File: src/rtl/adc_pkg.sv
// Shared state encoding and parameter defaults for the serial ADC capture block.
package adc_pkg;

  localparam int unsigned DATA_W_DEF     = 16;
  localparam int unsigned CNV_CYCLES_DEF = 40;
  localparam int unsigned SCK_HALF_DEF   = 2;

  // Counter widths cover the parameter maxima (CNV_CYCLES <= 255, SCK_HALF <= 15).
  localparam int unsigned CNV_CNT_W = 8;
  localparam int unsigned SCK_CNT_W = 4;

  typedef enum logic [1:0] {
    ST_IDLE    = 2'd0,
    ST_CONVERT = 2'd1,
    ST_SHIFT   = 2'd2,
    ST_DONE    = 2'd3
  } state_e;

endpackage

File: src/rtl/adc_sck_gen.sv
// Serial clock generator: low-first square wave of SCK_HALF-cycle half periods while run_i,
// with combinational strobes flagging the edge at which adc_sck is about to rise or fall.
module adc_sck_gen
  import adc_pkg::*;
#(
  parameter int unsigned SCK_HALF = SCK_HALF_DEF
) (
  input  logic clk_i,
  input  logic rst_ni,
  input  logic run_i,
  input  logic clear_i,
  output logic sck_o,
  output logic rise_c_o,
  output logic fall_c_o
);

  logic [SCK_CNT_W-1:0] cnt_q, cnt_d;
  logic                 sck_q, sck_d;
  logic                 half_end_c;

  // Strobes depend only on registered state so the caller may feed clear_i from its next state.
  assign half_end_c = run_i && (cnt_q == SCK_CNT_W'(SCK_HALF - 1));
  assign rise_c_o   = half_end_c && !sck_q;
  assign fall_c_o   = half_end_c && sck_q;

  always_comb begin
    cnt_d = '0;
    sck_d = 1'b0;
    if (run_i && !clear_i) begin
      if (half_end_c) begin
        sck_d = ~sck_q;
      end else begin
        cnt_d = cnt_q + SCK_CNT_W'(1);
        sck_d = sck_q;
      end
    end
  end

  always_ff @(posedge clk_i or negedge rst_ni) begin
    if (!rst_ni) begin
      cnt_q <= '0;
      sck_q <= 1'b0;
    end else begin
      cnt_q <= cnt_d;
      sck_q <= sck_d;
    end
  end

  assign sck_o = sck_q;

endmodule

File: src/rtl/adc_serial_capture.sv
// Conversion/readout sequencer for a serial ADC: pulses adc_cnv, clocks DATA_W bits in MSB
// first, and holds a register-side sample word with valid and sticky overrun flags.
module adc_serial_capture
  import adc_pkg::*;
#(
  parameter int unsigned DATA_W     = DATA_W_DEF,
  parameter int unsigned CNV_CYCLES = CNV_CYCLES_DEF,
  parameter int unsigned SCK_HALF   = SCK_HALF_DEF
) (
  input  logic              adc_clk,
  input  logic              adc_rst_n,
  input  logic              enable,
  input  logic              adc_rst,
  input  logic              reg_write,
  input  logic              reg_rst,
  input  logic              adc_sdo,
  output logic              adc_cnv,
  output logic              adc_sck,
  output logic              done,
  output logic [DATA_W-1:0] sample,
  output logic              sample_valid,
  output logic              overrun
);

  localparam int unsigned BIT_CNT_W = $clog2(DATA_W + 1);

  state_e                state_q, state_d;
  logic [CNV_CNT_W-1:0]  cnv_cnt_q, cnv_cnt_d;
  logic [BIT_CNT_W-1:0]  bit_cnt_q, bit_cnt_d;
  logic [DATA_W-1:0]     shreg_q, shreg_d;
  logic [DATA_W-1:0]     sample_q, sample_d;
  logic                  valid_q, valid_d;
  logic                  overrun_q, overrun_d;
  logic                  cnv_q, cnv_d;
  logic                  done_q, done_d;
  logic                  sck_run_c, sck_clear_c, sck_rise_c, sck_fall_c;

  assign sck_run_c   = (state_q == ST_SHIFT);
  assign sck_clear_c = (state_d != ST_SHIFT);

  adc_sck_gen #(
    .SCK_HALF (SCK_HALF)
  ) u_sck_gen (
    .clk_i    (adc_clk),
    .rst_ni   (adc_rst_n),
    .run_i    (sck_run_c),
    .clear_i  (sck_clear_c),
    .sck_o    (adc_sck),
    .rise_c_o (sck_rise_c),
    .fall_c_o (sck_fall_c)
  );

  // Sequencing: every (re)entry into CONVERT starts from cleared counters and shift register.
  always_comb begin
    state_d   = state_q;
    cnv_cnt_d = cnv_cnt_q;
    bit_cnt_d = bit_cnt_q;
    shreg_d   = shreg_q;
    if (!enable) begin
      state_d   = ST_IDLE;
      cnv_cnt_d = '0;
      bit_cnt_d = '0;
      shreg_d   = '0;
    end else begin
      case (state_q)
        ST_IDLE: begin
          state_d   = ST_CONVERT;
          cnv_cnt_d = '0;
          bit_cnt_d = '0;
          shreg_d   = '0;
        end
        ST_CONVERT: begin
          if (adc_rst) begin
            cnv_cnt_d = '0;
            bit_cnt_d = '0;
            shreg_d   = '0;
          end else if (cnv_cnt_q == CNV_CNT_W'(CNV_CYCLES - 1)) begin
            state_d   = ST_SHIFT;
            cnv_cnt_d = '0;
          end else begin
            cnv_cnt_d = cnv_cnt_q + CNV_CNT_W'(1);
          end
        end
        ST_SHIFT: begin
          if (adc_rst) begin
            state_d   = ST_CONVERT;
            cnv_cnt_d = '0;
            bit_cnt_d = '0;
            shreg_d   = '0;
          end else begin
            if (sck_rise_c) begin
              shreg_d   = DATA_W'({shreg_q, adc_sdo});
              bit_cnt_d = bit_cnt_q + BIT_CNT_W'(1);
            end
            // Leave only once the last bit's high phase has completed.
            if (sck_fall_c && (bit_cnt_q == BIT_CNT_W'(DATA_W))) begin
              state_d = ST_DONE;
            end
          end
        end
        ST_DONE: begin
          if (adc_rst) begin
            state_d   = ST_CONVERT;
            cnv_cnt_d = '0;
            bit_cnt_d = '0;
            shreg_d   = '0;
          end
        end
        default: begin
          state_d   = ST_IDLE;
          cnv_cnt_d = '0;
          bit_cnt_d = '0;
          shreg_d   = '0;
        end
      endcase
    end
  end

  assign cnv_d  = (state_d == ST_CONVERT);
  assign done_d = (state_d == ST_DONE);

  // Register-side word: clear beats load; loading before a word is complete flags overrun.
  always_comb begin
    sample_d  = sample_q;
    valid_d   = valid_q;
    overrun_d = overrun_q;
    if (reg_rst) begin
      sample_d  = '0;
      valid_d   = 1'b0;
      overrun_d = 1'b0;
    end else if (reg_write) begin
      sample_d = shreg_q;
      valid_d  = 1'b1;
      if (!done_q) begin
        overrun_d = 1'b1;
      end
    end
  end

  always_ff @(posedge adc_clk or negedge adc_rst_n) begin
    if (!adc_rst_n) begin
      state_q   <= ST_IDLE;
      cnv_cnt_q <= '0;
      bit_cnt_q <= '0;
      shreg_q   <= '0;
      sample_q  <= '0;
      valid_q   <= 1'b0;
      overrun_q <= 1'b0;
      cnv_q     <= 1'b0;
      done_q    <= 1'b0;
    end else begin
      state_q   <= state_d;
      cnv_cnt_q <= cnv_cnt_d;
      bit_cnt_q <= bit_cnt_d;
      shreg_q   <= shreg_d;
      sample_q  <= sample_d;
      valid_q   <= valid_d;
      overrun_q <= overrun_d;
      cnv_q     <= cnv_d;
      done_q    <= done_d;
    end
  end

  assign adc_cnv      = cnv_q;
  assign done         = done_q;
  assign sample       = sample_q;
  assign sample_valid = valid_q;
  assign overrun      = overrun_q;

endmodule

File: config.mk
export PLATFORM = ihp-sg13g2
export DESIGN_NAME = adc_serial_capture
export DESIGN_NICKNAME = d
export VERILOG_FILES = /design/src/rtl/adc_pkg.sv /design/src/rtl/adc_sck_gen.sv /design/src/rtl/adc_serial_capture.sv
export SDC_FILE = /design/constraint.sdc
export NUM_CORES = 1
export LEC_CHECK = 0
export ABC_AREA = 0
export BUFFER_PORTS_ARGS = -buffer_cell sg13g2_buf_2
export CORE_ASPECT_RATIO = 0.7
export CORE_MARGIN = 20
export CORE_UTILIZATION = 40
export CTS_CLUSTER_DIAMETER = 80
export DETAILED_ROUTE_END_ITERATION = 7
export PLACE_DENSITY = 0.55
export SYNTH_ARGS = -nofsm -noshare
export SYNTH_HDL_FRONTEND = slang
export SYNTH_HIERARCHICAL = 1
export SYNTH_SLANG_ARGS = --single-unit
export TNS_END_PERCENT = 5
File: constraint.sdc
create_clock -name adc_clk -period 1.5 [get_ports adc_clk]
set_input_delay 0.075 -clock adc_clk [delete_from_list [all_inputs] [get_ports adc_clk]]
set_output_delay 0.075 -clock adc_clk [all_outputs]
set_load 0.05 [all_outputs]
==> results of run 1 <==
[what timing repair did]
action | in CTS | in global routing
gates resized for setup | 0 | 1
setup endpoints to repair | 0 | 1
setup buffers | 0 | 2
endpoints found under the hold margin | 8 | 0
hold buffers | 3 | 0
[per-stage QoR]
step	hold slack (ns)	util	cells	total power, mW
after floorplan	0.1615	-	284	2.098
after global placement	0.2456	0.4505	329	2.144
after detailed placement	0.2469	0.4505	329	2.143
after CTS	0.04366	0.4664	341	2.669
after global routing	0.04351	0.4678	343	2.723
final	0.05753	0.4678	343	2.647
[placed cells by master (no fill, tap or decap), drive strengths merged, types with 4 or more instances in the layout]
cell type and n:
mux2 4, inv 23, buf 69, o21ai 24
a21oi 30, a22oi 6, nand2 42, and2 5
nor2 26, nand3 7, nand2b 27, dfrbpq 56
[critical path: cells and delay by family (launching register included)]
kind / cells / cell delay (ns)
AOI/OAI and AO/OA: 1 / 0.12
buffers and inverters: 1 / 0.08
DFF: 1 / 0.22
muxes: 1 / 0.11
and+or+nand+nor: 7 / 0.71
[power by group]
part	switching [mW]	total [mW]	internal (mW)
Sequential	0.00363	2.02	2.01
Clock	0.308	0.529	0.221
Combinational	0.0634	0.0988	0.0353
Total	0.375	2.65	2.27
[worst max-delay path by stage]
stage	startpoint	endpoint	slack, ns	depth (start not counted)
6_report	state_q[0]	u_sck_gen/sck_o	0.14	10
5_1_grt	state_q[0]	u_sck_gen/sck_o	0.002	10
4_1_cts	state_q[0]	u_sck_gen/sck_o	0.10	10
3_5_place_dp	state_q[0]	u_sck_gen/sck_o	0.13	10
3_3_place_gp	state_q[0]	u_sck_gen/sck_o	0.21	10
2_1_floorplan	state_q[1]	u_sck_gen/sck_o	0.26	10
[state kept, by name, indices dropped and copies added, names as in the netlist]
register and cells:
u_sck_gen/cnt_q 4, sample 16, bit_cnt_q 5, u_sck_gen/sck_o 1, state_q 2, cnv_cnt_q 8, adc_cnv 1, sample_valid 1
shreg_q 16, overrun 1, done 1
[per-layer routing]
metal | wire [um] | vias to the layer above | track usage | share of wire
Metal1 | - | 1096 | - | -
Metal2 | 3689 | 899 | 0.1092 | 0.49
Metal3 | 3887 | 6 | 0.09007 | 0.51
Metal4 | 16 | 0 | 0 | 0.0021
Metal5 | 0 | - | 0 | 0
[final cells by class]
| cell class | count | area [um2] |
|---|---|---|
| fill | 697 | 6018 |
| clock buffer | 9 | 130.6 |
| multi-input combinational | 192 | 1755 |
| timing repair buffer | 63 | 535.2 |
| inverter | 23 | 125.2 |
| sequential | 56 | 2745 |
[cells by family (layout without fill, tap and decap cells)]
family,after synthesis,count (layout),share of synthesized area
XOR/XNOR,2,2,0.006109
AND/OR/NAND/NOR,124,124,0.2230
AO/OA/AOI/OAI,62,62,0.1248
buffers and inverters,36,95,0.05346
flip-flops,56,56,0.5773
multiplexers,4,4,0.01527
==> reports/metrics.yaml, run 1 <==
clocking:
  root_buffer: "buf_4"
  cts.path.max_buffers: 2
  cts.reportedPaths.clkPinSlew_ns: 0.05
  clock_latency_ns: 0.24
  cts_sinks: 56
  cts_buffers: 9
  h-tree-depth: 3
  cts_tree: "done"
cells_and_area:
  nNetsFinal: 352
  drive_above_1_share: 0.1341
  diodes: 0
  design_area_um2: 5291
  area_delta_synth_final_pct: 11.34
global_routing:
  grt_max_degree: 9
  grt_util_all_layers: 0.04939
  globalRouteOverflowTotal: 0
  first_global_vias: 2202
  antenna_found_initial: 0
  grt_pass1_wl_um: 12760
routing:
  post_drt_wl_per_cell_um: 22.14
  dr.pass1.iters: 4
  antenna_left: 0
  drc: 0
  wl_um: 7593
  vias_per_cell: 5.834
  dr_total_vias: 2001
  drtIter0Drc: 75
timing:
  finClkSkew_ns: 0.006632
  relSlewSlack: 0.9032
  max_freq_mhz: 737.3
  tns_ns: 0
  setup_slack_ns: 0.1437
  grt_setup_unrepaired: "false"
  drv_fanout: 0
  max_slew.worst_pin.slew_ns: 0.2426
  setup_violations: 0
  hold_viol_final: 0
  min_period_over_period: 0.9042
  min_period_ns: 1.356
  final_max_slew_viol_count: 0
logic_synthesis:
  synth_flop_cell: "dfrbpq_1"
  synth_warnings: 4
  synth_top_area_share: 0.5773
  synth_area_um2: 4752
  synth_cell_types: 33
  synth.avg_cell_area_um2: 16.73
  ys_top_cells_by_area: "dfrbpq_1, nand2_1, a21oi_1, nand2b_1, o21ai_1"
  synth.largest_area_cell: "dfrbpq_1"
  syn_nets: 291
  netlist_instances: 284
  ys_ff_latch: 56
  ys_top_cells_by_count: "dfrbpq_1, nand2_1, a21oi_1, nand2b_1"
  ys_seq_area_frac: 0.5773
  yosysMostFrequentCell: "dfrbpq_1"
setup_path:
  crit_fanout: 7
  start_kind: "register"
  r2r_setup_slack_ns: 0.14
  slowest_delay_ns: 0.22
  crit_required_ns: 1.62
  cp_cell_sequence: "nand2b_1, inv_1, nand3_1, nor2_1, nand3_1, a22oi_1, or2_1, nand2b_1, nor2_1, mux2_1"
  r2r_start: "state_q[0]"
  path_class: "reg -> reg"
  timing.rr.end: "u_sck_gen/sck_o"
  crit_slowest_cell: "dfrbpq_2"
  rr_worst_depth: 10
  end_kind: "register"
  arrival_ns: 1.48
placed_design:
  post-place-ws_ns: 0.1302
  place_hpwl_um: 5641
  placed_cell_area_um2: 5095
  portBuffers: 27
  place.gp.congestion: 0.4711
min_path:
  hp-class: "in -> async"
floorplan:
  initial_core_util: 0.4202
  nWellTaps: 0
  die_y_um: 131.2
  core_area_um2: 11310
  die_w_um: 170.3
  num_rows: 23
  ios: 28
  die-area_um2: 22340
job:
  max_cap_violations: 0
power:
  p_leak_nw: 390.7
  ir_worst_vdd_uv: 2985
  p_per_area_nw_per_um2: 500.2
outcome:
  outcome: "finished clean"
No activity file was read; power rests on OpenSTA's default activity.
==> inputs of run 2 (changes only) <==
==> constraint.sdc (replaced) <==
create_clock -name adc_clk -period 1.7 [get_ports adc_clk]
set_input_delay 0.085 -clock adc_clk [delete_from_list [all_inputs] [get_ports adc_clk]]
set_output_delay 0.085 -clock adc_clk [all_outputs]
set_load 0.05 [all_outputs]
==> reports/metrics.yaml, run 2 (synthesis results as in run 1) <==
power:
  p_leak_nw: 395.9  # +1.3%
  p_switching_mw: 0.3326  # -11%
  power_frac_comb: 0.036  # about the same
  seqPwrFrac: 0.763  # about the same
  power.share.clock: 0.201  # about the same
  p_per_area_nw_per_um2: 447.7  # -11%
  intPower_mw: 2.001  # -12%
  swShare: 0.1425  # +0.0009881
  ir_worst_vdd_uv: 4579  # +53%
setup_path:
  crit_required_ns: 1.82  # +0.20 ns
  end_kind: "register"
  start_kind: "register"
  r2r_start: "state_q[0]"
  crit_fanout: 6  # -1
  path_class: "reg -> reg"
  r2r_setup_slack_ns: 0.24  # +0.09 ns
  arrival_ns: 1.58  # +0.10 ns
  crit_path_start: "state_q[0]"
routing:
  antenna_left: 0  # unchanged
  post_drt_wl_per_cell_um: 23.36  # +5.5%
  dr_total_vias: 1987  # -0.70%
  metal2_length_um: 3945  # +6.9%
  vias_per_cell: 5.931  # +1.7%
  wl_metal3_um: 3860  # -0.69%
  drtIter0Drc: 75  # unchanged
  dr.pass1.iters: 4  # unchanged
  wl_um: 7825  # +3.1%
  drc: 0  # unchanged
  routed-wl-metal4_um: 18  # +13%
placed_design:
  placed_cell_area_um2: 5066  # -0.57%
  portBuffers: 27  # unchanged
  place.gp.congestion: 0.4707  # about the same
  place_hpwl_um: 5803  # +2.9%
  dp_cells: 325  # -1.2%
floorplan:
  core_area_um2: 11310  # unchanged
  num_rows: 23  # unchanged
  die_w_um: 170.3  # unchanged
  die_y_um: 131.2  # unchanged
  initial_core_util: 0.4202  # unchanged
  ios: 28  # unchanged
  die-area_um2: 22340  # unchanged
  nWellTaps: 0  # unchanged
cells_and_area:
  layout_common_cells: "dfrbpq_1, nand2_1, a21oi_1, buf_2, nand2b_1"
  drive_above_1_share: 0.1343  # +0.0002176
  final_common_cell: "dfrbpq_1"
  area_delta_synth_final_pct: 9.698
  diodes: 0  # unchanged
  design_area_um2: 5213  # -1.5%
  stdcell_count: 335  # -2.3%
  nNetsFinal: 344  # -2.3%
  fin_util: 0.4609  # -0.006899
global_routing:
  grt_util_all_layers: 0.04988  # +0.0004886
  grt_max_degree: 9  # unchanged
  first_global_vias: 2136  # -3.0%
  antenna_found_initial: 0  # unchanged
  globalRouteOverflowTotal: 0  # unchanged
  grt_pass1_wl_um: 12890  # +1.0%
clocking:
  cts_sinks: 56  # unchanged
  cts_resized: 0  # unchanged
  clock_latency_ns: 0.24  # about the same
  cts_buffers: 9  # unchanged
  h-tree-depth: 3  # unchanged
  cts.reportedPaths.clkPinSlew_ns: 0.05  # about the same
  cts_setup_buffers: 0  # unchanged
  cts.hold.buffers_added: 1  # -2
  cts.path.max_buffers: 2  # unchanged
  cts_tree: "done"
  root_buffer: "buf_4"
timing:
  final_max_slew_viol_count: 0  # unchanged
  hold_ws_ns: 0.01395  # -0.04358 ns
  drv_fanout: 0  # unchanged
  max_slew.worst_pin.slew_ns: 0.2705  # +0.02790 ns
  max_freq_mhz: 683.6  # -7.3%
  tns_ns: 0  # unchanged
  setup_violations: 0  # unchanged
  finClkSkew_ns: 0.007333  # +0.0007006 ns
  grt_setup_unrepaired: "false"
  min_period_over_period: 0.8605  # -0.04367
  relSlewSlack: 0.8921  # -0.01113
  hold_viol_final: 0  # unchanged
  min_period_ns: 1.463  # +0.1066 ns
outcome:
  outcome: "finished clean"
min_path:
  hold_start: "reg_rst"
  hp-class: "in -> reg"
job:
  max_cap_violations: 0  # unchanged
run 2: power by group through the flow:
stage / combinational (mW) / clock (mW) / sequential, mW
2_1_floorplan: 0.0374 / 0 / 1.81
3_3_place_gp: 0.0844 / 0 / 1.81
3_5_place_dp: 0.0843 / 0 / 1.81
4_1_cts: 0.0862 / 0.492 / 1.78
5_1_grt: 0.0942 / 0.530 / 1.78
6_report: 0.0846 / 0.469 / 1.78
run 2: cell type report:
type | count | area (um2)
inverters | 23 | 125.2
flip-flops and latches | 56 | 2743
multi-input cells | 192 | 1755
clock buffers | 9 | 130.6
fillers | 703 | 6096
repair buffers | 55 | 459.0
run 2: stage by stage:
stage | setup slack, ns | power (mW)
after floorplan | 0.4620 | 1.851
after global placement | 0.3436 | 1.891
after detailed placement | 0.2440 | 1.891
after CTS | 0.2179 | 2.357
after global routing | 0.07357 | 2.401
final | 0.2371 | 2.334
run 2: path summary, 6_finish.rpt:
| check | to | depth (start not counted) |
|---|---|---|
| max in group asynchronous | shreg_q[11] | 4 |
| worst max register to register | u_sck_gen/sck_o | 10 |
| worst min-delay path | sample[0] | 2 |
| worst max-delay path | u_sck_gen/sck_o | 10 |
| worst min register to register | overrun | 2 |
| min in group asynchronous | sample[13] | 2 |
run 2: critical path, stage by stage, from the launching register on:
cell,delay [ns]
dfrbpq_1,0.22
nand2b_1,0.16
inv_1,0.11
nand3_1,0.11
nor2_1,0.08
nand3_1,0.16
a22oi_1,0.13
or2_1,0.10
nand2b_1,0.13
nor2_1,0.06
mux2_1,0.11
run 2: per-layer routing:
layer,share of wire,up-vias,global-route usage
Metal1,-,1086,-
Metal2,0.50,893,0.1118
Metal3,0.49,8,0.08975
Metal4,0.0023,0,0
Metal5,0,-,0
==> inputs of run 3 (changes only) <==
--- a/config.mk
+++ b/config.mk
@@ -7,12 +7,14 @@
 export LEC_CHECK = 0
 export ABC_AREA = 0
 export BUFFER_PORTS_ARGS = -buffer_cell sg13g2_buf_2
+export CELL_PAD_IN_SITES_DETAIL_PLACEMENT = 0
+export CELL_PAD_IN_SITES_GLOBAL_PLACEMENT = 1
 export CORE_ASPECT_RATIO = 0.7
 export CORE_MARGIN = 20
 export CORE_UTILIZATION = 40
 export CTS_CLUSTER_DIAMETER = 80
 export DETAILED_ROUTE_END_ITERATION = 7
-export PLACE_DENSITY = 0.55
+export PLACE_DENSITY = 0.68
 export SYNTH_ARGS = -nofsm -noshare
 export SYNTH_HDL_FRONTEND = slang
 export SYNTH_HIERARCHICAL = 1
==> constraint.sdc (replaced) <==
create_clock -name adc_clk -period 1.5 [get_ports adc_clk]
set_input_delay 0.075 -clock adc_clk [delete_from_list [all_inputs] [get_ports adc_clk]]
set_output_delay 0.075 -clock adc_clk [all_outputs]
set_load 0.05 [all_outputs]
==> reports/metrics.yaml, run 3 (synthesis results as in run 1) <==
routing:
  drtIter0Drc: 63  # -16%
  dr_total_vias: 1989  # +0.10%
  post_drt_wl_per_cell_um: 22.49  # -3.7%
  dr.pass1.iters: 4  # unchanged
  vias_per_cell: 5.902  # -0.49%
  wl_um: 7578  # -3.2%
  antenna_left: 0  # unchanged
  drc: 0  # unchanged
cells_and_area:
  diodes: 0  # unchanged
  nNetsFinal: 346  # +0.58%
  final_common_cell: "dfrbpq_1"
  seq_area_um2: 2743  # unchanged
  drive_above_1_share: 0.1365  # +0.002170
  area_delta_synth_final_pct: 10.23
  layout_common_cells: "dfrbpq_1, nand2_1, buf_2"
  multi_input_comb_area_um2: 1755  # unchanged
  nFillCells: 681  # -3.1%
floorplan:
  core_area_um2: 11310  # unchanged
  die_y_um: 131.2  # unchanged
  initial_core_util: 0.4202  # unchanged
  ios: 28  # unchanged
  die-area_um2: 22340  # unchanged
  num_rows: 23  # unchanged
  nWellTaps: 0  # unchanged
  die_w_um: 170.3  # unchanged
timing:
  tns_ns: 0  # unchanged
  max_freq_mhz: 764.0  # +12%
  min_period_ns: 1.309  # -0.1539 ns
  max_slew.worst_pin.slew_ns: 0.2405  # -0.03001 ns
  setup_violations: 0  # unchanged
  min_period_over_period: 0.8726  # +0.01211
  finClkSkew_ns: 0.007280  # -0.00005264 ns
  drv_fanout: 0  # unchanged
  relSlewSlack: 0.9041  # +0.01197
  final_max_slew_viol_count: 0  # unchanged
  setup_slack_ns: 0.1910  # -0.04606 ns
  hold_viol_final: 0  # unchanged
  grt_setup_unrepaired: "false"
clocking:
  cts_tree: "done"
  h-tree-depth: 3  # unchanged
  cts.reportedPaths.clkPinSlew_ns: 0.05  # about the same
  cts_sinks: 56  # unchanged
  cts_buffers: 9  # unchanged
  cts_resized: 0  # unchanged
  clock_latency_ns: 0.24  # about the same
  cts.path.max_buffers: 2  # unchanged
  root_buffer: "buf_4"
power:
  seqPwrFrac: 0.763  # about the same
  p_per_area_nw_per_um2: 504.8  # +13%
  ir_worst_vdd_uv: 5725  # +25%
  swShare: 0.1418  # -0.0007566
  intPower_mw: 2.269  # +13%
  p_switching_mw: 0.3748  # +13%
  power_frac_comb: 0.037  # about the same
  power.share.clock: 0.200  # about the same
  p_leak_nw: 397.3  # +0.35%
  finalPower_mw: 2.644  # +13%
setup_path:
  path_class: "reg -> reg"
  crit_slowest_cell: "dfrbpq_1"
  arrival_ns: 1.43  # -0.15 ns
  crit_required_ns: 1.62  # -0.20 ns
  crit_fanout: 6  # unchanged
  crit_buf_inv: 0  # -1
  slowest_delay_ns: 0.23  # about the same
  cp_cell_sequence: "nor2b_2, nand3_1, nor2_1, nand3_1, a22oi_1, or2_1, nand2b_1, nor2_1, mux2_1"
  path_delay_family: "simple AND/OR/NAND/NOR gates"
  end_kind: "register"
  start_kind: "register"
global_routing:
  grt_util_all_layers: 0.04948  # -0.0003998
  first_global_vias: 2159  # +1.1%
  grt_pass1_wl_um: 12760  # -1.0%
  antenna_found_initial: 0  # unchanged
  globalRouteOverflowTotal: 0  # unchanged
  grt_max_degree: 9  # unchanged
min_path:
  hp-class: "in -> reg"
placed_design:
  place.gp.congestion: 0.4748  # +0.87%
  place_hpwl_um: 5653  # -2.6%
  post-place-ws_ns: 0.2122  # -0.03180 ns
  portBuffers: 27  # unchanged
job:
  max_cap_violations: 0  # unchanged
outcome:
  outcome: "finished clean"
[run 3: cell types whose count changed in the layout (fill, tap and decap cells not counted), sizes merged]
cell	before	now
dlygate4sd3	1	2
buf	63	64
[run 3: final timing paths]
check	start	endpoint	slack (ns)	cells past startpoint
worst max-delay path	u_sck_gen/cnt_q[0]	u_sck_gen/sck_o	0.19	9
worst min-delay path	reg_rst	sample[2]	0.02	2
worst max register to register	u_sck_gen/cnt_q[0]	u_sck_gen/sck_o	0.19	9
worst min register to register	overrun	overrun	0.28	2
max in group asynchronous	adc_rst_n	u_sck_gen/cnt_q[1]	0.86	3
min in group asynchronous	adc_rst_n	sample[2]	0.09	1
[run 3: power groups by stage]
stage               combinational, mW  sequential, mW  clock, mW
floorplan                      0.0424            2.06          0
global placement               0.0964            2.05          0
detailed placement             0.0959            2.05          0
CTS                            0.0995            2.02      0.555
global route                    0.109            2.01      0.596
finish                         0.0974            2.02      0.530
[run 3: area by class of cell]
class	instances	share of cell area
sequential	56	0.5237
timing repair buffer	57	0.09248
inverter	23	0.02390
multi-input combinational	192	0.3349
clock buffer	9	0.02494
[run 3: per-layer routing]
layer	vias up	routed length (um)	GRT usage
Metal1	1090	-	-
Metal2	893	3918	0.1148
Metal3	6	3640	0.08598
Metal4	0	19	0
Metal5	-	0	0
[run 3: stage by stage]
step | hold WS (ns) | util | area (um2) | std cells
floorplan | 0.1615 | - | 4752 | 284
global placement | 0.2395 | 0.4487 | 5075 | 326
detailed placement | 0.2404 | 0.4487 | 5075 | 326
CTS | 0.007209 | 0.4632 | 5238 | 337
global route | 0.007258 | 0.4632 | 5238 | 337
finish | 0.01508 | 0.4632 | 5238 | 337
[run 3: timing repair]
action                    CTS  global route
hold endpoints to repair    3             0
setup buffers               0             0
hold buffers                2             0
[run 3: worst register-to-register path, stage by stage (launching register included)]
cell and delay (ns):
dfrbpq_1 0.23, nor2b_2 0.16, nand3_1 0.12, nor2_1 0.08, nand3_1 0.13, a22oi_1 0.11
or2_1 0.09, nand2b_1 0.12, nor2_1 0.05, mux2_1 0.11
